[src/rtl/mips_pkg.sv]
// ---------------------------------------------------------------------------
// mips_pkg : shared state codes, opcode/funct values and datapath encodings
// Rev 1.0
// ---------------------------------------------------------------------------
`default_nettype none

package mips_pkg;

  typedef enum logic [3:0] {
    S_IDLE      = 4'd0,
    S_FETCH     = 4'd1,
    S_DECODE    = 4'd2,
    S_MEM_ADDR  = 4'd3,
    S_MEM_RD    = 4'd4,
    S_MEM_WB    = 4'd5,
    S_MEM_WR    = 4'd6,
    S_R_EXEC    = 4'd7,
    S_R_WB      = 4'd8,
    S_ADDI_EXEC = 4'd9,
    S_ADDI_WB   = 4'd10,
    S_BRANCH    = 4'd11,
    S_JUMP      = 4'd12,
    S_JR        = 4'd13
  } state_t;

  typedef enum logic [2:0] {
    C_MEM_LD, C_MEM_ST, C_RTYPE, C_JR, C_ADDI, C_BR, C_JMP, C_ILL
  } iclass_t;

  localparam logic [5:0] OP_RTYPE = 6'b000000;
  localparam logic [5:0] OP_J     = 6'b000010;
  localparam logic [5:0] OP_JAL   = 6'b000011;
  localparam logic [5:0] OP_BEQ   = 6'b000100;
  localparam logic [5:0] OP_BNE   = 6'b000101;
  localparam logic [5:0] OP_ADDI  = 6'b001000;
  localparam logic [5:0] OP_LW    = 6'b100011;
  localparam logic [5:0] OP_SW    = 6'b101011;
  localparam logic [5:0] FN_JR    = 6'b001000;

  localparam logic [1:0] ALU_ADD   = 2'b00;
  localparam logic [1:0] ALU_SUB   = 2'b01;
  localparam logic [1:0] ALU_FUNCT = 2'b10;

  localparam logic [1:0] SRCB_REG     = 2'b00;
  localparam logic [1:0] SRCB_FOUR    = 2'b01;
  localparam logic [1:0] SRCB_IMM     = 2'b10;
  localparam logic [1:0] SRCB_IMM_SH2 = 2'b11;

  localparam logic [1:0] PCSRC_ALU    = 2'b00;
  localparam logic [1:0] PCSRC_ALUOUT = 2'b01;
  localparam logic [1:0] PCSRC_JUMP   = 2'b10;
  localparam logic [1:0] PCSRC_REG    = 2'b11;

endpackage

`default_nettype wire

[src/rtl/mc_control_if.sv]
// ---------------------------------------------------------------------------
// mc_control_if : control-unit <-> datapath/memory signal bundle
// Rev 1.0
// ---------------------------------------------------------------------------
`default_nettype none

interface mc_control_if;
  logic [5:0] opcode;
  logic [5:0] funct;
  logic       zero;
  logic       mem_ready;
  logic       pc_write;
  logic       ir_write;
  logic       i_or_d;
  logic       mem_read;
  logic       mem_write;
  logic       mem_to_reg;
  logic       reg_dst;
  logic       link;
  logic       reg_write;
  logic       alu_src_a;
  logic [1:0] alu_src_b;
  logic [1:0] alu_op;
  logic [1:0] pc_source;
  logic       retire;
  logic       illegal;
  logic [3:0] state;

  modport master (
    input  opcode, funct, zero, mem_ready,
    output pc_write, ir_write, i_or_d, mem_read, mem_write, mem_to_reg, reg_dst,
           link, reg_write, alu_src_a, alu_src_b, alu_op, pc_source, retire,
           illegal, state
  );

  modport slave (
    output opcode, funct, zero, mem_ready,
    input  pc_write, ir_write, i_or_d, mem_read, mem_write, mem_to_reg, reg_dst,
           link, reg_write, alu_src_a, alu_src_b, alu_op, pc_source, retire,
           illegal, state
  );
endinterface

`default_nettype wire

[src/rtl/mc_decode.sv]
// ---------------------------------------------------------------------------
// mc_decode : opcode/funct -> instruction class
// Rev 1.0
// ---------------------------------------------------------------------------
`default_nettype none

module mc_decode
  import mips_pkg::*;
(
  input  logic [5:0] i_opcode,
  input  logic [5:0] i_funct,
  output iclass_t    o_class
);

  always_comb begin
    o_class = C_ILL;
    case (i_opcode)
      OP_LW:          o_class = C_MEM_LD;
      OP_SW:          o_class = C_MEM_ST;
      OP_RTYPE:       o_class = (i_funct == FN_JR) ? C_JR : C_RTYPE;
      OP_ADDI:        o_class = C_ADDI;
      OP_BEQ, OP_BNE: o_class = C_BR;
      OP_J, OP_JAL:   o_class = C_JMP;
      default:        o_class = C_ILL;
    endcase
  end

endmodule

`default_nettype wire

[src/rtl/mc_control.sv]
// ---------------------------------------------------------------------------
// mc_control : multi-cycle MIPS control FSM with ready-paced memory accesses
// Rev 1.0
// ---------------------------------------------------------------------------
`default_nettype none

module mc_control
  import mips_pkg::*;
#(
  parameter bit MEM_HANDSHAKE = 1'b1
) (
  input  logic          clk,
  input  logic          rst_n,
  mc_control_if.master  bus
);

  state_t  r_state;
  iclass_t w_class;
  logic    w_rdy;

  mc_decode u_decode (
    .i_opcode (bus.opcode),
    .i_funct  (bus.funct),
    .o_class  (w_class)
  );

  assign w_rdy     = MEM_HANDSHAKE ? bus.mem_ready : 1'b1;
  assign bus.state = r_state;

  always_ff @(posedge clk or negedge rst_n) begin
    if (!rst_n) begin
      r_state <= S_IDLE;
    end else begin
      case (r_state)
        S_IDLE:   r_state <= S_FETCH;
        S_FETCH:  r_state <= w_rdy ? S_DECODE : S_FETCH;
        S_DECODE: begin
          case (w_class)
            C_MEM_LD, C_MEM_ST: r_state <= S_MEM_ADDR;
            C_RTYPE:            r_state <= S_R_EXEC;
            C_JR:               r_state <= S_JR;
            C_ADDI:             r_state <= S_ADDI_EXEC;
            C_BR:               r_state <= S_BRANCH;
            C_JMP:              r_state <= S_JUMP;
            default:            r_state <= S_FETCH;
          endcase
        end
        S_MEM_ADDR:  r_state <= (w_class == C_MEM_ST) ? S_MEM_WR : S_MEM_RD;
        S_MEM_RD:    r_state <= w_rdy ? S_MEM_WB : S_MEM_RD;
        S_MEM_WR:    r_state <= w_rdy ? S_FETCH : S_MEM_WR;
        S_R_EXEC:    r_state <= S_R_WB;
        S_ADDI_EXEC: r_state <= S_ADDI_WB;
        default:     r_state <= S_FETCH;
      endcase
    end
  end

  // Moore decode; the only combinational inputs used are mem ready, zero and opcode.
  always_comb begin
    bus.pc_write   = 1'b0;
    bus.ir_write   = 1'b0;
    bus.i_or_d     = 1'b0;
    bus.mem_read   = 1'b0;
    bus.mem_write  = 1'b0;
    bus.mem_to_reg = 1'b0;
    bus.reg_dst    = 1'b0;
    bus.link       = 1'b0;
    bus.reg_write  = 1'b0;
    bus.alu_src_a  = 1'b0;
    bus.alu_src_b  = SRCB_REG;
    bus.alu_op     = ALU_ADD;
    bus.pc_source  = PCSRC_ALU;
    bus.retire     = 1'b0;
    bus.illegal    = 1'b0;
    case (r_state)
      S_FETCH: begin
        bus.mem_read  = 1'b1;
        bus.alu_src_b = SRCB_FOUR;
        bus.ir_write  = w_rdy;
        bus.pc_write  = w_rdy;
      end
      S_DECODE: begin
        bus.alu_src_b = SRCB_IMM_SH2;
        bus.illegal   = (w_class == C_ILL);
      end
      S_MEM_ADDR, S_ADDI_EXEC: begin
        bus.alu_src_a = 1'b1;
        bus.alu_src_b = SRCB_IMM;
      end
      S_MEM_RD: begin
        bus.mem_read = 1'b1;
        bus.i_or_d   = 1'b1;
      end
      S_MEM_WB: begin
        bus.reg_write  = 1'b1;
        bus.mem_to_reg = 1'b1;
        bus.retire     = 1'b1;
      end
      S_MEM_WR: begin
        bus.mem_write = 1'b1;
        bus.i_or_d    = 1'b1;
        bus.retire    = w_rdy;
      end
      S_R_EXEC: begin
        bus.alu_src_a = 1'b1;
        bus.alu_op    = ALU_FUNCT;
      end
      S_R_WB: begin
        bus.reg_dst   = 1'b1;
        bus.reg_write = 1'b1;
        bus.retire    = 1'b1;
      end
      S_ADDI_WB: begin
        bus.reg_write = 1'b1;
        bus.retire    = 1'b1;
      end
      S_BRANCH: begin
        // opcode[0] distinguishes bne from beq
        bus.alu_src_a = 1'b1;
        bus.alu_op    = ALU_SUB;
        bus.pc_source = PCSRC_ALUOUT;
        bus.pc_write  = bus.zero ^ bus.opcode[0];
        bus.retire    = 1'b1;
      end
      S_JUMP: begin
        bus.pc_source = PCSRC_JUMP;
        bus.pc_write  = 1'b1;
        bus.reg_write = (bus.opcode == OP_JAL);
        bus.link      = (bus.opcode == OP_JAL);
        bus.retire    = 1'b1;
      end
      S_JR: begin
        bus.pc_source = PCSRC_REG;
        bus.pc_write  = 1'b1;
        bus.retire    = 1'b1;
      end
      default: ;
    endcase
  end

endmodule

`default_nettype wire
[src/flat_wrapper.sv]
// flat-port wrapper written by rule: the top's interface ports become plain ports
module mc_control_flat import mips_pkg::*;
#(
  parameter bit MEM_HANDSHAKE = 1'b1
)
  (clk, rst_n, bus_opcode, bus_funct, bus_zero, bus_mem_ready, bus_pc_write, bus_ir_write, bus_i_or_d, bus_mem_read, bus_mem_write, bus_mem_to_reg, bus_reg_dst, bus_link, bus_reg_write, bus_alu_src_a, bus_alu_src_b, bus_alu_op, bus_pc_source, bus_retire, bus_illegal, bus_state);
  mc_control_if bus_i ();
  input  logic clk;
  input  logic rst_n;
  input wire logic [$bits(bus_i.opcode)-1:0] bus_opcode;
  input wire logic [$bits(bus_i.funct)-1:0] bus_funct;
  input wire logic [$bits(bus_i.zero)-1:0] bus_zero;
  input wire logic [$bits(bus_i.mem_ready)-1:0] bus_mem_ready;
  output wire logic [$bits(bus_i.pc_write)-1:0] bus_pc_write;
  output wire logic [$bits(bus_i.ir_write)-1:0] bus_ir_write;
  output wire logic [$bits(bus_i.i_or_d)-1:0] bus_i_or_d;
  output wire logic [$bits(bus_i.mem_read)-1:0] bus_mem_read;
  output wire logic [$bits(bus_i.mem_write)-1:0] bus_mem_write;
  output wire logic [$bits(bus_i.mem_to_reg)-1:0] bus_mem_to_reg;
  output wire logic [$bits(bus_i.reg_dst)-1:0] bus_reg_dst;
  output wire logic [$bits(bus_i.link)-1:0] bus_link;
  output wire logic [$bits(bus_i.reg_write)-1:0] bus_reg_write;
  output wire logic [$bits(bus_i.alu_src_a)-1:0] bus_alu_src_a;
  output wire logic [$bits(bus_i.alu_src_b)-1:0] bus_alu_src_b;
  output wire logic [$bits(bus_i.alu_op)-1:0] bus_alu_op;
  output wire logic [$bits(bus_i.pc_source)-1:0] bus_pc_source;
  output wire logic [$bits(bus_i.retire)-1:0] bus_retire;
  output wire logic [$bits(bus_i.illegal)-1:0] bus_illegal;
  output wire logic [$bits(bus_i.state)-1:0] bus_state;
  assign bus_i.opcode = bus_opcode;
  assign bus_i.funct = bus_funct;
  assign bus_i.zero = bus_zero;
  assign bus_i.mem_ready = bus_mem_ready;
  assign bus_pc_write = bus_i.pc_write;
  assign bus_ir_write = bus_i.ir_write;
  assign bus_i_or_d = bus_i.i_or_d;
  assign bus_mem_read = bus_i.mem_read;
  assign bus_mem_write = bus_i.mem_write;
  assign bus_mem_to_reg = bus_i.mem_to_reg;
  assign bus_reg_dst = bus_i.reg_dst;
  assign bus_link = bus_i.link;
  assign bus_reg_write = bus_i.reg_write;
  assign bus_alu_src_a = bus_i.alu_src_a;
  assign bus_alu_src_b = bus_i.alu_src_b;
  assign bus_alu_op = bus_i.alu_op;
  assign bus_pc_source = bus_i.pc_source;
  assign bus_retire = bus_i.retire;
  assign bus_illegal = bus_i.illegal;
  assign bus_state = bus_i.state;
  mc_control #(.MEM_HANDSHAKE(MEM_HANDSHAKE)) u_core (.clk(clk), .rst_n(rst_n), .bus(bus_i));
endmodule
[config.mk]
export PLATFORM = asap7
export DESIGN_NAME = mc_control_flat
export DESIGN_NICKNAME = d
export VERILOG_FILES = /design/src/rtl/mips_pkg.sv /design/src/rtl/mc_control_if.sv /design/src/rtl/mc_decode.sv /design/src/rtl/mc_control.sv /design/src/flat_wrapper.sv
export SDC_FILE = /design/constraint.sdc
export NUM_CORES = 1
export LEC_CHECK = 0
export BUFFER_PORTS_ARGS = -buffer_cell BUFx2_ASAP7_75t_R
export CAP_MARGIN = 20
export CORE_ASPECT_RATIO = 1.1
export CORE_MARGIN = 1
export CORE_UTILIZATION = 47
export CORNER = TC
export CTS_CLUSTER_SIZE = 12
export DETAILED_ROUTE_END_ITERATION = 8
export PLACE_DENSITY = 0.79
export SETUP_SLACK_MARGIN = 50.0
export SLEW_MARGIN = 0
export SYNTH_ARGS = -nofsm -noshare
export SYNTH_HDL_FRONTEND = slang
export SYNTH_SLANG_ARGS = --single-unit
export TNS_END_PERCENT = 5
[constraint.sdc]
# times in ps, capacitances in fF
create_clock -name clk -period 275 [get_ports clk]
set_input_delay 13.75 -clock clk [delete_from_list [all_inputs] [get_ports clk]]
set_output_delay 13.75 -clock clk [all_outputs]
set_load 1 [all_outputs]
# ---- Word-level counts from Yosys, hierarchy flattened
# Index checks and enable logic that the tools add are counted.
# W data, S select, Z words.
dict set report totals {
  regBits 4
  in_bits 16
}
dict set report op_classes {
  n_eq_ne 28
  n_mux 23
  bitwise_logic 1
  reduce_logical 12
}
# op count
set op_table {}
lappend op_table {{$pmux W4 S7} 1}
lappend op_table {{$eq A4 B4 Y1 const B} 6}
lappend op_table {{$pmux W4 S6} 1}
lappend op_table {{$pmux W3 S6} 1}
lappend op_table {{$eq A4 B3 Y1 const B} 4}
lappend op_table {{$reduce_or A2 Y1} 7}
lappend op_table {{$eq A3 B3 Y1 const B} 4}
lappend op_table {{$eq A6 B2 Y1 const B} 2}
lappend op_table {{$eq A6 B3 Y1 const B} 2}
lappend op_table {{$eq A6 B4 Y1 const B} 2}
lappend op_table {{$eq A6 B6 Y1 const B} 2}
lappend op_table {{$pmux W2 S3} 2}
lappend op_table {{$mux W1} 11}
lappend op_table {{$eq A4 B2 Y1 const B} 2}
lappend op_table {{$eq A3 B2 Y1 const B} 2}
lappend op_table {{$logic_not A6 Y1} 1}
lappend op_table {{$reduce_or A6 Y1} 1}
lappend op_table {{$eq A4 B1 Y1 const B} 1}
lappend op_table {{$mux W2} 2}
lappend op_table {{$pmux W1 S2} 2}
lappend op_table {{$pmux W2 S2} 1}
lappend op_table {{$reduce_or A4 Y1} 1}
lappend op_table {{$eq A3 B1 Y1 const B} 1}
lappend op_table {{$logic_not A3 Y1} 1}
lappend op_table {{other kinds (4)} 4}

# ---- Depth between registers and ports, before layout
dict set report logic_depth {
  depth_word 7
  depth_mapped 6
}

# ---- Cells and area by module
# From an unflattened synthesis, not the netlist that was laid out.
dict set report hier_totals {
  cells_unflattened 100
  hier_area_um2 10.964
}
# module instances cells_per_inst area_per_inst_um2 seq_area_each_um2
set modules_own_cells {}
lappend modules_own_cells {mc_control 1 75 8.529 1.516}
lappend modules_own_cells {mc_decode 1 25 2.435 0.000}

# ---- Worst setup path after synthesis
# No wires, ideal clock.
dict set report synth_timing {
  kind {reg2reg}
  startpoint {reg u_core.r_state[1], in the netlist u_core.bus.state[1]}
  endpoint {reg u_core.r_state[1], in the netlist u_core.bus.state[1]}
  setup_time_ps 20.5
  t_arrival_ps 191.4
  required_time_ps 254.5
  setup_slack_ps 63.1
  stages_incl_launch_ff 5
  path_buffers 0
  cell_sequence {DFFASRHQNx1 > INVx2 > AND2x2 > AND5x1 > AO221x2}
}
dict set report synth_via {
  elab_chain_len 2
}
# element line
set synth_lines {}
lappend synth_lines {{start, declared} mc_control.sv:17} ;# state_t r_state;
lappend synth_lines {{start signal, assigned} mc_control.sv:36} ;# S_FETCH: r_state <= w_rdy ? S_DECODE : S_FETCH;
lappend synth_lines {{start signal, assigned} mc_control.sv:48} ;# S_MEM_ADDR: r_state <= (w_class == C_MEM_ST) ? S_MEM_WR : S_MEM_RD;
lappend synth_lines {{start signal, assigned} mc_control.sv:49} ;# S_MEM_RD: r_state <= w_rdy ? S_MEM_WB : S_MEM_RD;
lappend synth_lines {{$eq A4 B4 Y1, or another cell as far along} mc_control.sv:34} ;# case (r_state)
lappend synth_lines {{$pmux W4 S7 *} mc_control.sv:34}
# Every way passes the cells marked *; elsewhere a longest branch is shown, timed or not.

# ---- Final worst setup path
dict set report layout_timing {
  startpoint {reg u_core.r_state[0], in the netlist u_core.bus.state[0]}
  endpoint {out bus_pc_write}
}
dict set report layout_via {
  elab_chain_len 3
}
# element line
set layout_lines {}
lappend layout_lines {{$eq A4 B4 Y1} mc_control.sv:75} ;# case (r_state)
lappend layout_lines {{$reduce_or A2 Y1 (no source line)} n/a}
lappend layout_lines {{$pmux W1 S3 *} mc_control.sv:75}
lappend layout_lines {{end, declared} flat_wrapper.sv:14} ;# output wire logic [$bits(bus_i.pc_write)-1:0] bus_pc_write;
# Marks and branches as above.

==> flow_summary.json <==
{
  "die_width_microns": 6.45,
  "hold_slack_ps": 3.62,
  "status": "complete, no violations",
  "fin_ws_ps": 27.8,
  "clockRootBuffer": "BUFx2",
  "drtAntennaViolNets": 0,
  "intPower_uw": 157,
  "synth-seq-cells": 4,
  "largest_reg_flops": 4,
  "final.setup.tns_ps": 0,
  "crit_required_ps": 261,
  "layout.nets": 167,
  "port_buffers": 37,
  "grt_pass1_vias": 1094,
  "routabilityCongestion": 0.506,
  "seq_area_frac_synth_pct": 14.8,
  "grt_pass1_wl_microns": 478,
  "rsz0062_at_grt": "yes",
  "dr.pass1.iters": 2,
  "synth_top_area_share_pct": 14.8,
  "syn2layout_area_growth_pct": 50.2,
  "netlist_instances": 97,
  "multiInputGateArea_sq_um": 7.32,
  "layout_common_cells": "41 x BUFx2, 13 x BUFx3, 10 x AND2x2",
  "core_sq_um": 20.1,
  "synth_area_sq_um": 10.2,
  "grt_max_degree": 12,
  "min_path_type": "primary input to async pin",
  "seq_power_share_pct": 11.1,
  "n_antenna_cell": 0,
  "layout.cells.non_filler": 183,
  "drv_cap": 0,
  "crit_path_max_fanout": 7,
  "insertion_delay_ps": 34,
  "power_density_nw_per_um2": 17700,
  "cts_buffers": 3,
  "clk_pin_slew_ps": 10,
  "power_switching_uw": 114,
  "vias_per_cell": 6.39,
  "path_class": "register to primary output",
  "worst_clock_skew_ps": 1.32,
  "grt_use_total_pct": 7.99,
  "dpl.cell_count": 167,
  "synth.largest_area_cell": "DFFASRHQNx1",
  "dpl.hpwl_microns": 213,
  "clock_path_buffers": 2,
  "synth_cell_types": 32,
  "cts.sinks": 4,
  "worst_setup_path_start_kind": "register",
  "synthTopCellsByArea": "DFFASRHQNx1 15%, AND2x2 10%, AO21x1 7.7%, AND4x1 6.0%, AND3x1 5.1%",
  "avgSynthCellArea_sq_um": 0.105,
  "p_sw_share_pct": 42.0,
  "fill_cells": 121,
  "dp_slack_ps": 41.2,
  "design_area_sq_um": 15.4,
  "drc": 0,
  "drt-initial-drc-count": 35,
  "die_h_microns": 6.89,
  "finalHoldViolCount": 0,
  "fmax_mhz": 4050,
  "p_leak_uw": 0.0145,
  "slew_violations": 0,
  "comb_power_share_pct": 82.5,
  "start_util_pct": 50.9,
  "min_period_over_period_pct": 89.9,
  "final_common_cell": "BUFx2",
  "p_clk_share_pct": 6.5,
  "arrival_ps": 233,
  "cts_tree": "done",
  "die_area_sq_um": 44.4,
  "cts_max_level": 1,
  "rows": 17,
  "period_minus_slack_ps": 247,
  "drt-total-wl_microns": 293,
  "synth_warnings": 1,
  "overflow": 0,
  "worst_slew_pin_slew_ps": 56.0,
  "ioPinCount": 38,
  "ff_latch_area_sq_um": 1.52,
  "ir_drop_mv": 7.26,
  "drive_above_1_share_pct": 58.4,
  "routedWlPerCell_microns": 1.60,
  "end_kind": "primary output",
  "place_area_sq_um": 13.7,
  "relSlewSlack_pct": 82.5,
  "vias": 1170,
  "setup_viol": 0
}
==> per-stage QoR <==
step	util, %	total power (uW)
final	76.5	271
after floorplan	-	166
after detailed placement	68.3	216
after global routing	76.5	280
after CTS	76.5	269
after global placement	68.3	214
==> area by class of cell <==
cell class / count / area share, %
Tap cell: 34 / 6.46
Multi-Input combinational cell: 71 / 47.7
Timing Repair Buffer: 54 / 28.3
Tie cell: 4 / 1.14
Sequential cell: 4 / 9.88
Inverter: 13 / 5.13
Clock buffer: 3 / 1.42
==> worst paths after layout <==
kind	depth (start not counted)	slack (ps)	from	to
min in group clk	3	34	bus_opcode[5]	u_core.bus.state[1]$_DFF_PN0_
max in group asynchronous	3	256	rst_n	u_core.bus.state[0]$_DFF_PN0_
setup reg to reg	6	55	u_core.bus.state[0]$_DFF_PN0_	u_core.bus.state[1]$_DFF_PN0_
hold reg to reg	3	90	u_core.bus.state[0]$_DFF_PN0_	u_core.bus.state[0]$_DFF_PN0_
hold / removal	3	4	rst_n	u_core.bus.state[2]$_DFF_PN0_
setup / recovery	6	28	u_core.bus.state[0]$_DFF_PN0_	bus_pc_write
==> critical path, cell delays in order, from the launching register on <==
cell,delay [ps]
DFFASRHQNx1,58
BUFx6f,25
INVx4,12
AND2x2,29
AND4x1,36
OR3x1,17
BUFx2,18
==> synth_stat cells <==
cell	n
AOI22x1	1
DFFASRHQNx1	4
NOR2x1	5
XNOR2x2	1
AO21x1	9
BUFx6f	1
AO221x1	1
AO32x1	2
AND5x1	3
INVx1	8
OR5x1	1
INVx8	1
OA211x2	3
OA21x2	4
OR4x1	4
AND2x2	12
AOI211x1	1
BUFx3	2
OR2x2	1
AND3x1	6
BUFx2	5
NAND2x1	1
OR3x1	5
TIEHIx1	1
AO32x2	1
AOI21x1	2
AND4x1	6
INVx2	2
INVx3	1
INVx4	1
XOR2x2	1
AO221x2	1
==> cell families (layout without fill, tap and decap cells) <==
kind of cell | after synthesis | after routing | synth area share (%)
AND/OR/NAND/NOR | 44 | 44 | 40.2
buffers and inverters | 21 | 70 | 14.3
other | 1 | 4 | 0.428
AO/OA/AOI/OAI | 25 | 25 | 27.1
flip-flops | 4 | 4 | 14.8
XOR/XNOR | 2 | 2 | 3.14
==> power groups by stage <==
stage	clock (uW)	sequential [uW]	combinational [uW]
after global routing	18.2	30.4	232
final	17.5	30.1	224
after global placement	0	33.4	180
after CTS	17.3	30.0	222
after floorplan	0	29.5	136
after detailed placement	0	33.6	182
==> routing by layer <==
metal	vias to the layer above	global-route usage (%)	routed length, microns
M7	-	0	0
M3	99	16.9	149
M2	607	16.2	96
M6	0	0	0
M5	0	3.38	12
M4	12	2.17	34
M1	452	-	-
==> timing repair <==
| item | in CTS | in global routing |
|---|---|---|
| hold endpoints to repair | 4 | 0 |
| setup endpoints to repair | 16 | 12 |
| gates resized for setup | 9 | 0 |
| hold buffers | 2 | 0 |
| pin swaps | 2 | 2 |
| setup buffers | 11 | 0 |
| gates cloned | 0 | 0 |
Power figures use the tool's default switching activity.
